[config.mk]
export PLATFORM = asap7
export DESIGN_NAME = led_strip_scheduler
export DESIGN_NICKNAME = d
export VERILOG_FILES = /design/src/rtl/led_strip_scheduler_pkg.sv /design/src/rtl/led_strip_scheduler_gap_timer.sv /design/src/rtl/led_strip_scheduler.sv
export SDC_FILE = /design/constraint.sdc
export NUM_CORES = 1
export LEC_CHECK = 0
export BUFFER_PORTS_ARGS = -buffer_cell BUFx2_ASAP7_75t_R
export CORE_MARGIN = 2.5
export CORE_UTILIZATION = 45
export CORNER = BC
export DETAILED_ROUTE_END_ITERATION = 8
export GPL_ROUTABILITY_DRIVEN = 0
export MAX_ROUTING_LAYER = M5
export PLACE_DENSITY = 0.68
export SLEW_MARGIN = 20
export SYNTH_ARGS = -nofsm -noshare
export SYNTH_HDL_FRONTEND = slang
export SYNTH_SLANG_ARGS = --single-unit
[constraint.sdc]
# times in ps, capacitances in fF
create_clock -name clk -period 333 [get_ports clk]
set_input_delay 33.3 -clock clk [delete_from_list [all_inputs] [get_ports clk]]
set_output_delay 33.3 -clock clk [all_outputs]
set_load 0.5 [all_outputs]
[src/rtl/led_strip_scheduler_pkg.sv]
// Shared definitions for the LED-strip frame scheduler.
//   LED_BITS  : GRB bits per LED, green MSB first
//   state_t   : frame sequencer states
//   pick_game : round-robin decision between the two requesters
package led_strip_scheduler_pkg;

    localparam int LED_BITS = 24;

    typedef enum logic [2:0] {
        ST_IDLE  = 3'd0,
        ST_LOAD  = 3'd1,
        ST_SEND  = 3'd2,
        ST_WAIT  = 3'd3,
        ST_NEXT  = 3'd4,
        ST_LATCH = 3'd5,
        ST_DONE  = 3'd6
    } state_t;

    // Game wins when it asks alone, or when both ask and idle had the last frame.
    function automatic logic pick_game(input logic req_game, input logic req_idle,
                                       input logic last_idle);
        return req_game && (!req_idle || last_idle);
    endfunction

endpackage

[src/rtl/led_strip_scheduler_gap_timer.sv]
// Loadable down-counter that times the latch (line-low) gap after a frame.
//   clk, clr : clock, asynchronous active-low reset
//   load     : reload to RESET_CYCLES-1
//   en       : count down by one (saturates at zero)
//   zero     : counter is at zero
module strip_gap_timer #(
    parameter int RESET_CYCLES = 2500
) (
    input  logic clk,
    input  logic clr,
    input  logic load,
    input  logic en,
    output logic zero
);

    localparam int CW = (RESET_CYCLES > 1) ? $clog2(RESET_CYCLES) : 1;

    logic [CW-1:0] cnt;

    always_ff @(posedge clk or negedge clr) begin
        if (!clr)                   cnt <= '0;
        else if (load)              cnt <= CW'(RESET_CYCLES - 1);
        else if (en && cnt != '0)   cnt <= cnt - 1'b1;
    end

    assign zero = (cnt == '0);

endmodule

[src/rtl/led_strip_scheduler.sv]
// Frame sequencer and round-robin arbiter for a shared GRB LED-strip encoder.
//   clk, clr            : clock, asynchronous active-low reset
//   req_game/req_idle   : level frame requests
//   gnt_game/gnt_idle   : grant, held for the whole frame
//   pix_game/pix_idle   : GRB value of LED pix_idx from each requester
//   pix_idx             : LED currently fetched
//   num_leds            : LEDs in the frame, sampled at frame start, clamped to MAX_LEDS
//   enc_start/enc_bit   : one-cycle start strobe and bit value to the encoder
//   enc_done            : encoder finished the current bit (only honoured in WAIT)
//   enc_latch           : encoder holds the line low for the latch gap
//   busy, frame_done    : frame in progress, end-of-frame pulse
module led_strip_scheduler
    import led_strip_scheduler_pkg::*;
#(
    parameter  int MAX_LEDS     = 8,
    parameter  int BITS_PER_LED = LED_BITS,
    parameter  int RESET_CYCLES = 2500,
    localparam int IDX_W        = (MAX_LEDS > 1) ? $clog2(MAX_LEDS) : 1,
    localparam int NUM_W        = IDX_W + 1
) (
    input  logic                    clk,
    input  logic                    clr,
    input  logic                    req_game,
    input  logic                    req_idle,
    output logic                    gnt_game,
    output logic                    gnt_idle,
    input  logic [BITS_PER_LED-1:0] pix_game,
    input  logic [BITS_PER_LED-1:0] pix_idle,
    output logic [IDX_W-1:0]        pix_idx,
    input  logic [NUM_W-1:0]        num_leds,
    output logic                    enc_start,
    output logic                    enc_bit,
    input  logic                    enc_done,
    output logic                    enc_latch,
    output logic                    busy,
    output logic                    frame_done
);

    localparam int BC_W = (BITS_PER_LED > 1) ? $clog2(BITS_PER_LED) : 1;

    state_t                  state_q, state_d;
    logic                    last_idle;      // idle requester owned the previous frame
    logic [NUM_W-1:0]        nleds;          // frame length, frozen at frame start
    logic [BITS_PER_LED-1:0] shreg;
    logic [BC_W-1:0]         bitcnt;
    logic [NUM_W-1:0]        nleds_in;
    logic                    req_any, win_game, last_pix;
    logic                    gap_load, gap_zero;

    assign req_any  = req_game | req_idle;
    assign win_game = pick_game(req_game, req_idle, last_idle);
    assign nleds_in = (num_leds > NUM_W'(MAX_LEDS)) ? NUM_W'(MAX_LEDS) : num_leds;
    // Only evaluated in NEXT, where nleds is known to be non-zero.
    assign last_pix = ({1'b0, pix_idx} == nleds - 1'b1);

    always_ff @(posedge clk or negedge clr) begin
        if (!clr) state_q <= ST_IDLE;
        else      state_q <= state_d;
    end

    always_comb begin
        state_d = state_q;
        case (state_q)
            ST_IDLE:  if (req_any) state_d = (nleds_in == '0) ? ST_LATCH : ST_LOAD;
            ST_LOAD:  state_d = ST_SEND;
            ST_SEND:  state_d = ST_WAIT;
            ST_WAIT:  if (enc_done) state_d = (bitcnt == '0) ? ST_NEXT : ST_SEND;
            ST_NEXT:  state_d = last_pix ? ST_LATCH : ST_LOAD;
            ST_LATCH: if (gap_zero) state_d = ST_DONE;
            ST_DONE:  state_d = ST_IDLE;
            default:  state_d = ST_IDLE;
        endcase
    end

    always_ff @(posedge clk or negedge clr) begin
        if (!clr) begin
            gnt_game  <= 1'b0;
            gnt_idle  <= 1'b0;
            last_idle <= 1'b1;
            nleds     <= '0;
            pix_idx   <= '0;
            shreg     <= '0;
            bitcnt    <= '0;
        end else begin
            case (state_q)
                ST_IDLE: if (req_any) begin
                    gnt_game <= win_game;
                    gnt_idle <= !win_game;
                    nleds    <= nleds_in;
                    pix_idx  <= '0;
                end
                ST_LOAD: begin
                    shreg  <= gnt_game ? pix_game : pix_idle;
                    bitcnt <= BC_W'(BITS_PER_LED - 1);
                end
                ST_WAIT: if (enc_done && bitcnt != '0) begin
                    shreg  <= shreg << 1;
                    bitcnt <= bitcnt - 1'b1;
                end
                ST_NEXT: if (!last_pix) pix_idx <= pix_idx + 1'b1;
                ST_DONE: begin
                    gnt_game  <= 1'b0;
                    gnt_idle  <= 1'b0;
                    last_idle <= gnt_idle;
                end
                default: ;
            endcase
        end
    end

    // Reload on every entry into LATCH so the gap is exactly RESET_CYCLES long.
    assign gap_load = (state_d == ST_LATCH) && (state_q != ST_LATCH);

    strip_gap_timer #(.RESET_CYCLES(RESET_CYCLES)) u_gap (
        .clk  (clk),
        .clr  (clr),
        .load (gap_load),
        .en   (state_q == ST_LATCH),
        .zero (gap_zero)
    );

    assign busy       = (state_q != ST_IDLE);
    assign enc_start  = (state_q == ST_SEND);
    // Masked outside SEND/WAIT so the line to the encoder reads 0 between frames.
    assign enc_bit    = shreg[BITS_PER_LED-1] & ((state_q == ST_SEND) || (state_q == ST_WAIT));
    assign enc_latch  = (state_q == ST_LATCH);
    assign frame_done = (state_q == ST_DONE);

endmodule

==> results of run 1 <==
metal layers:
layer / GRT usage / vias to the layer above / routed length, um
M7: - / - / 0
M6: - / 0 / 0
M5: 0.0214 / 0 / 65
M4: 0.0202 / 46 / 105
M3: 0.0979 / 184 / 491
M2: 0.120 / 2073 / 417
M1: - / 1469 / -
synthesized netlist by cell type, types with 3 or more instances:
| master | count |
|---|---|
| BUFx6f | 4 |
| AOI21x1 | 8 |
| OA21x2 | 10 |
| NAND2x1 | 28 |
| AO21x1 | 62 |
| INVx1 | 56 |
| AND3x1 | 16 |
| AND2x2 | 32 |
| OAI21x1 | 7 |
| DFFASRHQNx1 | 54 |
| AND4x1 | 6 |
| BUFx2 | 12 |
| NOR2x1 | 11 |
| OR3x1 | 14 |
| OR2x2 | 3 |
| OAI22x1 | 4 |
| OA211x2 | 28 |
worst max-delay path by stage:
| stage | end | slack (ps) |
|---|---|---|
| after CTS | shreg[3] | 73 |
| after floorplan | u_gap.cnt[1] | 116 |
| final | shreg[3] | 70 |
| after detailed placement | shreg[3] | 78 |
| after global placement | shreg[5] | 82 |
| after global routing | shreg[7] | 58 |
worst reg2reg max path, delay by kind of cell, from the launching register on:
kind | cells | stage delay (ps)
DFF | 1 | 77
and+or+nand+nor | 2 | 73
buffers and inverters | 2 | 67
AOI/OAI and AO/OA | 2 | 43
what timing repair did:
| item | CTS | global route |
|---|---|---|
| hold endpoints to repair | 0 | 1 |
| setup buffers | 0 | 0 |
| hold buffers | 0 | 1 |
state kept, by name (all words and copies together) (netlist names):
signal     flops
shreg         24
u_gap.cnt     12
bitcnt         5
nleds          4
pix_idx        3
state_q        3
gnt_game       1
gnt_idle       1
last_idle      1
kinds of logic after synthesis:
logic type,after synthesis
and+or+nand+nor,124
buffers and inverters,76
xor gates and xnor gates,2
other,1
AOI/OAI and AO/OA,127
DFF,54
cell type report:
cell class | count | area [um2]
fill | 616 | 48.9
multi-input combinational | 253 | 25.2
sequential | 54 | 20.5
timing repair buffer | 71 | 5.29
inverter | 57 | 2.51
tie | 54 | 2.36
tap | 76 | 2.22
clock buffer | 6 | 0.437
clock inverter | 1 | 0.0875
stage by stage:
| step | utilization | power [uW] | area (um2) |
|---|---|---|---|
| final | 0.545 | 313 | 58.6 |
| after global routing | 0.545 | 326 | 58.6 |
| after CTS | 0.544 | 315 | 58.5 |
| after detailed placement | 0.539 | 214 | 58.0 |
| after global placement | 0.539 | 214 | 58.0 |
| after floorplan | - | 191 | 52.3 |
power groups by stage:
stage	Combinational [uW]	Clock, uW	Sequential (uW)
2_1_floorplan	31.2	0	160
3_3_place_gp	54.2	0	160
5_1_grt	58.1	112	155
3_5_place_dp	54.4	0	160
4_1_cts	54.7	105	155
6_report	54.9	104	155
==> results by group, run 1 <==
Critical path
  – CP Capture Type: flip-flop
  – Reg-to-reg setup timing slack: 70 ps
  – Critical path's top delay family: flip-flops
  – Levels on crit path: 6
  – CP Cell Sequence: INVx1, AND3x1, BUFx6f, NAND2x1, OA211x2, AO21x1
  – Reg-to-reg endpoint: shreg[3]
  – Critical Path Fanout Max: 34
  – Setup CP Type: flip-flop to flip-flop
  – Worst setup path startpoint: state_q[1]
  – Worst path max stage delay: 77 ps
  – FF-to-FF path depth: 6
  – R2R Path Start: state_q[1]
  – Required @ worst endpoint: 373 ps
  – Worst Path Arrival: 303 ps
  – Critical path launch point type: flip-flop
  – Slowest-stage cell, CP: DFFASRHQNx1
  – Buffer and inverter count on the worst path: 2

Clock network
  – CTS Buffer Depth: 2
  – Total CTS buffers: 5
  – CTS tree: done
  – CTS H-tree lvls: 2
  – Clk sinks: 54
  – Count of cells resized by post-cts repair: 0
  – Clock slew at reported path FFs: 35 ps
  – Root buf cell: BUFx2
  – Clk Latency, worst-skew pair: 44 ps

Synth
  – Share of the synthesized area in the top cell type: 0.409
  – Unique masters post-synth: 42
  – Syn_area_per_cell: 0.130 um2
  – Number of synthesized register bits: 54
  – Ys Warns: 1
  – Cell count after synthesis: 384
  – Post-synthesis simple-gate area fraction: 0.234
  – Ys async rst share: 1.00
  – Largest cells by area after synthesis: DFFASRHQNx1, AO21x1, OA211x2, AND2x2, INVx1
  – Synth Flop Type: DFFASRHQNx1
  – Adder-cell share of the synthesized area: 0
  – Post-synthesis xor/xnor area fraction: 0.00671
  – Cell Area, Synth: between 40 and 50 um2
  – Main combinational cell family by area after synthesis: compound AO/OA/AOI/OAI gates
  – Complex-gate fraction of the synthesized area: 0.263
  – Post-synth top area cell: DFFASRHQNx1
  – Post-synthesis sequential area ratio: 0.409

Floorplanning
  – Die X: 15.5 um
  – Core area: 107 um2
  – Die Ht: 15.5 um
  – Rows: 38
  – Initial Util: 0.465
  – IO Count: 67
  – Die ar.: 241 um2

Pwr
  – Worst VDD drop: 2.18 mV
  – Pwr Density: 5350 nW/um2
  – Gate power share: 0.175
  – Clock network power share: 0.330
  – Switching share of power: 0.335
  – Int Power: around 210 uW
  – Psw: 105 uW
  – Leak: 0.0345 uW
  – Sequential fraction of design power: 0.494

GRT
  – Total grt overflow: 0
  – First-pass GRT wire length: 1730 um
  – GRT Overall Usage: 0.0690
  – Vias in the first global route: 3507
  – Largest net degree at the start of global routing: 39

STA
  – Worst slew margin: 0.572
  – Final Max Slew Viols: 0
  – Slew at the pin closest to its max-slew limit: ~140 ps
  – Fin Setup TNS: 0 ps
  – Final WS setup: 69.9 ps
  – Hold WS: 5.09 ps
  – Final period util: 0.790
  – Final Hold Violating Endpoints: 0
  – Worst Skew: between 5 and 6 ps
  – Minimum clock period: 263 ps
  – Fmax: 3800 MHz
  – RSZ-0062 raised after global routing: no
  – Final setup viols: 0

Detailed routing
  – Post-route DRC: 0
  – DRT iter0 DRCs: 112
  – Routed vias/inst: around 6.6
  – Routed Antenna Nets: 0
  – First-pass detailed-route iteration total: 4
  – Routed WL: 1080 um
  – Vias: approximately 3800
  – Wire per inst: 1.89 um

Place
  – Pre-CTS worst setup slack: around 80 ps
  – DP Wirelength: 815 um
  – Port Buf Inserts: 66
  – Dpl cells: about 560

Final layout
  – Share of layout cells above drive strength 1: 0.335
  – Commonest non-fill, non-tap cell in the layout: BUFx2
  – Most frequent cells in the layout: BUFx2, AO21x1, INVx1
  – Net count, final: 553
  – Final Non-Filler Cells: 572
  – Area delta synth->final: 17.2%
  – # diodes: 0

Run
  – Max Cap Viol: 0

Status
  – Status: completed

Worst hold path
  – Hold crit path type: primary input to asynchronous set/reset pin
Note: power is estimated with default switching activity, not from simulation.
==> run 2, diff against run 1 <==
- PLACE_DENSITY: 0.68 -> 0.7
- clock period: 333 -> 230 ps (I/O delays scaled with it)
==> results by group, run 2 (synthesized netlist as in run 1, its figures left out) <==
Final layout
  – Commonest non-fill, non-tap cell in the layout: BUFx2
  – Layout fillers: 584 (-5.2%)
  – Net count, final: 581 (+5.1%)
  – Final instance area: 61.1 um2 (+4.3%)
  – Biggest registers after layout: shreg x24, u_gap.cnt x12, bitcnt x5
  – Largest Register: shreg
  – # diodes: 0 (unchanged)
  – Max reg flops: 24 (unchanged)
  – Most frequent cells in the layout: BUFx2, AO21x1, INVx1
  – Share of layout cells above drive strength 1: 0.371 (+0.0368)
  – Area delta synth->final: 22.2%
  – Final Util: 0.568 (+0.0233)

GRT
  – Total grt overflow: 0 (unchanged)
  – Largest net degree at the start of global routing: 51 (+31%)
  – Vias in the first global route: 3613 (+3.0%)
  – First-pass GRT wire length: 1770 um (+2.5%)
  – GRT Overall Usage: 0.0706 (+0.00156)

Detailed routing
  – Post-route DRC: 0 (unchanged)
  – DRT iter0 DRCs: 111 (-0.89%)
  – Routed Antenna Nets: 0 (unchanged)
  – Wire length on M4: 116 um (+10%)
  – First-pass detailed-route iteration total: 4 (unchanged)
  – Vias: 3930 (+4.2%)
  – M3 WL: 542 um (+10%)
  – Routed WL: 1130 um (+4.2%)
  – Wire per inst: 1.87 um (-0.86%)
  – Routed vias/inst: 6.54 (-0.84%)
  – M2 WL: 412 um (-1.2%)

STA
  – Fmax: 4410 MHz (+16%)
  – Worst slew margin: 0.620 (+0.0484)
  – RSZ-0062 raised after global routing: no
  – Minimum clock period: 227 ps (-36.2 ps)
  – Slew at the pin closest to its max-slew limit: 122 ps (-15.5 ps)
  – Final WS setup: 3.09 ps (-66.8 ps)
  – Final Hold Violating Endpoints: 0 (unchanged)
  – Fin Setup TNS: 0 ps (unchanged)
  – Final setup viols: 0 (unchanged)
  – Final period util: 0.987 (+0.196)
  – Worst Skew: 7.04 ps (+1.48 ps)
  – Final Max Slew Viols: 0 (unchanged)

Critical path
  – Setup CP Type: flip-flop to flip-flop
  – Critical Path Fanout Max: 28 (-18%)
  – CP Capture Type: flip-flop
  – Critical path launch point type: flip-flop
  – Worst Path Arrival: 268 ps (-35 ps)
  – Required @ worst endpoint: 271 ps (-102 ps)
  – FF-to-FF path depth: 6 (unchanged)

Run
  – Max Cap Viol: 0 (unchanged)

Place
  – Pre-CTS worst setup slack: 10.4 ps (-67.4 ps)
  – DP Wirelength: 848 um (+4.1%)
  – Placed cell areas: 59.4 um2 (+2.5%)
  – Port Buf Inserts: 66 (unchanged)

Clock network
  – CTS H-tree lvls: 2 (unchanged)
  – CTS Buffer Depth: 2 (unchanged)
  – Clk Latency, worst-skew pair: 46 ps (+2 ps)
  – Total CTS buffers: 5 (unchanged)
  – Root buf cell: BUFx2
  – Clock slew at reported path FFs: 40 ps (+5 ps)
  – Clk sinks: 54 (unchanged)
  – CTS tree: done

Floorplanning
  – Core area: 107 um2 (unchanged)
  – Die X: 15.5 um (unchanged)
  – Rows: 38 (unchanged)
  – IO Count: 67 (unchanged)
  – Die Ht: 15.5 um (unchanged)
  – Initial Util: 0.465 (unchanged)
  – Die ar.: 241 um2 (unchanged)

Pwr
  – Pwr Density: 7630 nW/um2 (+43%)
  – Worst VDD drop: 3.53 mV (+62%)
  – Leak: 0.0374 uW (+8.5%)

Worst hold path
  – Hold crit path type: primary input to asynchronous set/reset pin

Status
  – Status: completed
## run 2: cell types whose count changed in the layout (fill, tap and decap cells not counted), sizes merged
cell,before,now
OA211,28,29
BUF,77,103
INV,58,60
## run 2: power by group
group / total, uW / internal [uW] / switching (uW)
logic: 83.0 / 43.1 / 39.8
clock network: 159 / 39.7 / 119
registers: 224 / 223 / 1.76
total: 466 / 305 / 161
## run 2: final timing paths
kind | startpoint | slack (ps) | endpoint
setup / recovery | bitcnt[1] | 3 | shreg[21]
hold / removal | clr | 7 | last_idle
setup reg to reg | bitcnt[1] | 3 | shreg[21]
hold reg to reg | u_gap.cnt[10] | 44 | u_gap.cnt[10]
max in group asynchronous | clr | 174 | gnt_game
min in group clk | num_leds[1] | 7 | nleds[1]
## run 2: stage by stage
step | hold WS (ps) | instances | total power [uW]
6_report | 6.63 | 601 | 466
5_1_grt | 5.02 | 601 | 483
3_3_place_gp | 35.4 | 580 | 310
4_1_cts | 0.739 | 596 | 468
2_1_floorplan | -2.79 | 437 | 277
3_5_place_dp | 35.0 | 580 | 311
## run 2: layout make-up
class                           count  area (um2)  share of cell area
Multi-Input combinational cell    254        25.3               0.415
Timing Repair Buffer               98        7.60               0.124
Sequential cell                    54        20.5               0.335
Tap cell                           76        2.22              0.0363
Clock inverter                      3       0.248             0.00406
Inverter                           57        2.51              0.0411
Clock buffer                        5       0.365             0.00597
Tie cell                           54        2.36              0.0387
## run 2: critical path, cell delays in order, from the launching register on
cell         delay (ps)
DFFASRHQNx1          50
AND4x2               34
NAND2x2               9
AND2x2               19
OA21x2               39
OA211x2              44
AO21x1               17
## run 2: what timing repair did
| item | in CTS | in global routing |
|---|---|---|
| setup endpoints to repair | 0 | 8 |
| hold buffers | 8 | 1 |
| hold endpoints to repair | 23 | 1 |
| resized for setup | 0 | 0 |
| setup buffers | 0 | 3 |
## run 2: metal layers
metal / share of wire / global-route usage / vias up
M1: - / - / 1529
M5: 0.050 / 0.0196 / 0
M2: 0.37 / 0.118 / 2118
M3: 0.48 / 0.107 / 240
M7: 0 / - / -
M4: 0.10 / 0.0193 / 43
M6: 0 / - / 0
==> run 3, diff against run 2 <==
- clock period: 230 -> 200 ps (I/O delays scaled with it)
==> results by group, run 3 (synthesized netlist as in run 1, its figures left out) <==
STA
  – Fin Setup TNS: -30.3 ps (-30.3 ps)
  – Final WS setup: -6.30 ps (-9.38 ps)
  – Slew at the pin closest to its max-slew limit: 66.3 ps (-55.3 ps)
  – Worst Skew: 5.32 ps (-1.71 ps)
  – Final period util: 1.03 (+0.0449)
  – Minimum clock period: 206 ps (-20.6 ps)
  – Final Max Slew Viols: 0 (unchanged)
  – RSZ-0062 raised after global routing: yes
  – Final setup viols: 8 (+8)
  – Worst slew margin: 0.793 (+0.173)
  – Final Hold Violating Endpoints: 0 (unchanged)
  – Fmax: 4850 MHz (+10%)

Final layout
  – Most frequent cells in the layout: BUFx2, AO21x1, BUFx3
  – Biggest registers after layout: shreg x24, u_gap.cnt x12, bitcnt x5
  – Layout fillers: 609 (+4.3%)
  – Share of layout cells above drive strength 1: 0.434 (+0.0624)
  – # diodes: 0 (unchanged)
  – Largest Register: shreg
  – Area delta synth->final: 31.8%
  – Max reg flops: 24 (unchanged)
  – Multi-input combinational cell area: 26.0 um2 (+2.8%)
  – Register Area: 20.5 um2 (unchanged)
  – Commonest non-fill, non-tap cell in the layout: BUFx2
  – Net count, final: 623 (+7.2%)

GRT
  – Total grt overflow: 0 (unchanged)
  – Vias in the first global route: 3988 (+10%)
  – First-pass GRT wire length: 1960 um (+11%)
  – GRT Overall Usage: 0.0785 (+0.00795)
  – Largest net degree at the start of global routing: 29 (-43%)

Clock network
  – Clock slew at reported path FFs: 34 ps (-6 ps)
  – Clk Latency, worst-skew pair: 44 ps (-2 ps)
  – Total CTS buffers: 5 (unchanged)
  – CTS tree: done
  – CTS H-tree lvls: 2 (unchanged)
  – CTS Buffer Depth: 2 (unchanged)
  – Root buf cell: BUFx2
  – Clk sinks: 54 (unchanged)

Critical path
  – CP Capture Type: flip-flop
  – Worst Path Arrival: 236 ps (-32 ps)
  – Setup CP Type: flip-flop to flip-flop
  – Critical Path Fanout Max: 7 (-75%)
  – Required @ worst endpoint: 230 ps (-42 ps)
  – Critical path launch point type: flip-flop
  – Reg-to-reg setup timing slack: -6 ps (-9 ps)

Detailed routing
  – First-pass detailed-route iteration total: 4 (unchanged)
  – Wire per inst: 1.93 um (+2.8%)
  – DRT iter0 DRCs: 91 (-18%)
  – Routed vias/inst: 6.50 (-0.66%)
  – Vias: 4177 (+6.3%)
  – Routed WL: 1240 um (+10%)
  – Routed Antenna Nets: 0 (unchanged)
  – Post-route DRC: 0 (unchanged)

Pwr
  – Worst VDD drop: 3.55 mV (+0.54%)
  – Leak: 0.0440 uW (+18%)
  – Pwr Density: 8840 nW/um2 (+16%)
  – Design Power: 583 uW (+25%)

Floorplanning
  – Die ar.: 241 um2 (unchanged)
  – IO Count: 67 (unchanged)
  – Initial Util: 0.465 (unchanged)
  – Rows: 38 (unchanged)
  – Die X: 15.5 um (unchanged)
  – Core area: 107 um2 (unchanged)
  – Die Ht: 15.5 um (unchanged)

Place
  – DP Wirelength: 931 um (+9.8%)
  – Port Buf Inserts: 66 (unchanged)
  – Pre-CTS worst setup slack: -14.4 ps (-24.8 ps)

Status
  – Violated checks: negative setup slack
  – Status: complete, but fails checks

Run
  – Max Cap Viol: 0 (unchanged)

Worst hold path
  – Hold crit path type: primary input to flip-flop
==> run 3: cell types whose count changed in the layout (fill, tap and decap cells not counted), moves of 2 or more <==
| cell | previous run | this run |
|---|---|---|
| AO21x2 | 2 | 4 |
| NOR2x1 | 11 | 8 |
| NOR2x2 | 0 | 3 |
| INVx1 | 56 | 53 |
| BUFx6f | 2 | 8 |
| AO21x1 | 62 | 60 |
| BUFx3 | 21 | 56 |
| OA21x2 | 10 | 12 |
==> run 3: final timing paths <==
kind,from,endpoint,cells past startpoint
max,nleds[1],u_gap.cnt[2],7
min,pix_game[0],shreg[0],3
max reg2reg,nleds[1],u_gap.cnt[2],7
min reg2reg,last_idle,last_idle,2
max in group asynchronous,clr,pix_idx[2],5
min in group asynchronous,clr,last_idle,4
==> run 3: layer usage <==
metal / wire length [um] / up-vias / track usage
M1: - / 1620 / -
M2: 439 / 2265 / 0.127
M3: 614 / 247 / 0.124
M4: 116 / 45 / 0.0183
M5: 70 / 0 / 0.0235
M6: 0 / 0 / -
M7: 0 / - / -
==> run 3: area by class of cell <==
class                           instances  share of cell area
Tap cell                               76              0.0336
Sequential cell                        54               0.311
Tie cell                               54              0.0358
Multi-Input combinational cell        257               0.395
Clock buffer                            8              0.0128
Inverter                               57              0.0392
Timing Repair Buffer                  137               0.173
==> run 3: where the power goes <==
group / switching [uW] / leakage [uW] / internal [uW]
clock network: 127 / 0.000641 / 97.3
logic: 47.5 / 0.0376 / 52.9
registers: 1.89 / 0.00582 / 256
total: 176 / 0.0440 / 406
==> run 3: stage by stage <==
stage	area, um2	std cells	utilization	hold slack [ps]
final	65.9	643	0.613	4.58
after global routing	65.9	643	0.613	1.97
after CTS	64.8	635	0.603	0.373
after detailed placement	62.5	612	0.581	29.5
after global placement	62.5	612	0.581	29.4
after floorplan	52.4	437	-	-5.79
==> run 3: what timing repair did <==
action                     CTS  global route
hold endpoints to repair    23             1
gates cloned                 3             1
setup buffers                4             6
hold buffers                 8             1
gates resized for setup      3            13
setup endpoints to repair   41            19
pin swaps                   11            10
==> run 3: critical path, cell delays in order (launching register included) <==
cell	delay, ps
DFFASRHQNx1	58
NAND2x1	18
XNOR2x2	27
AOI211x1	18
OA211x2	36
BUFx3	18
NOR2x2	8
OAI22x1	9
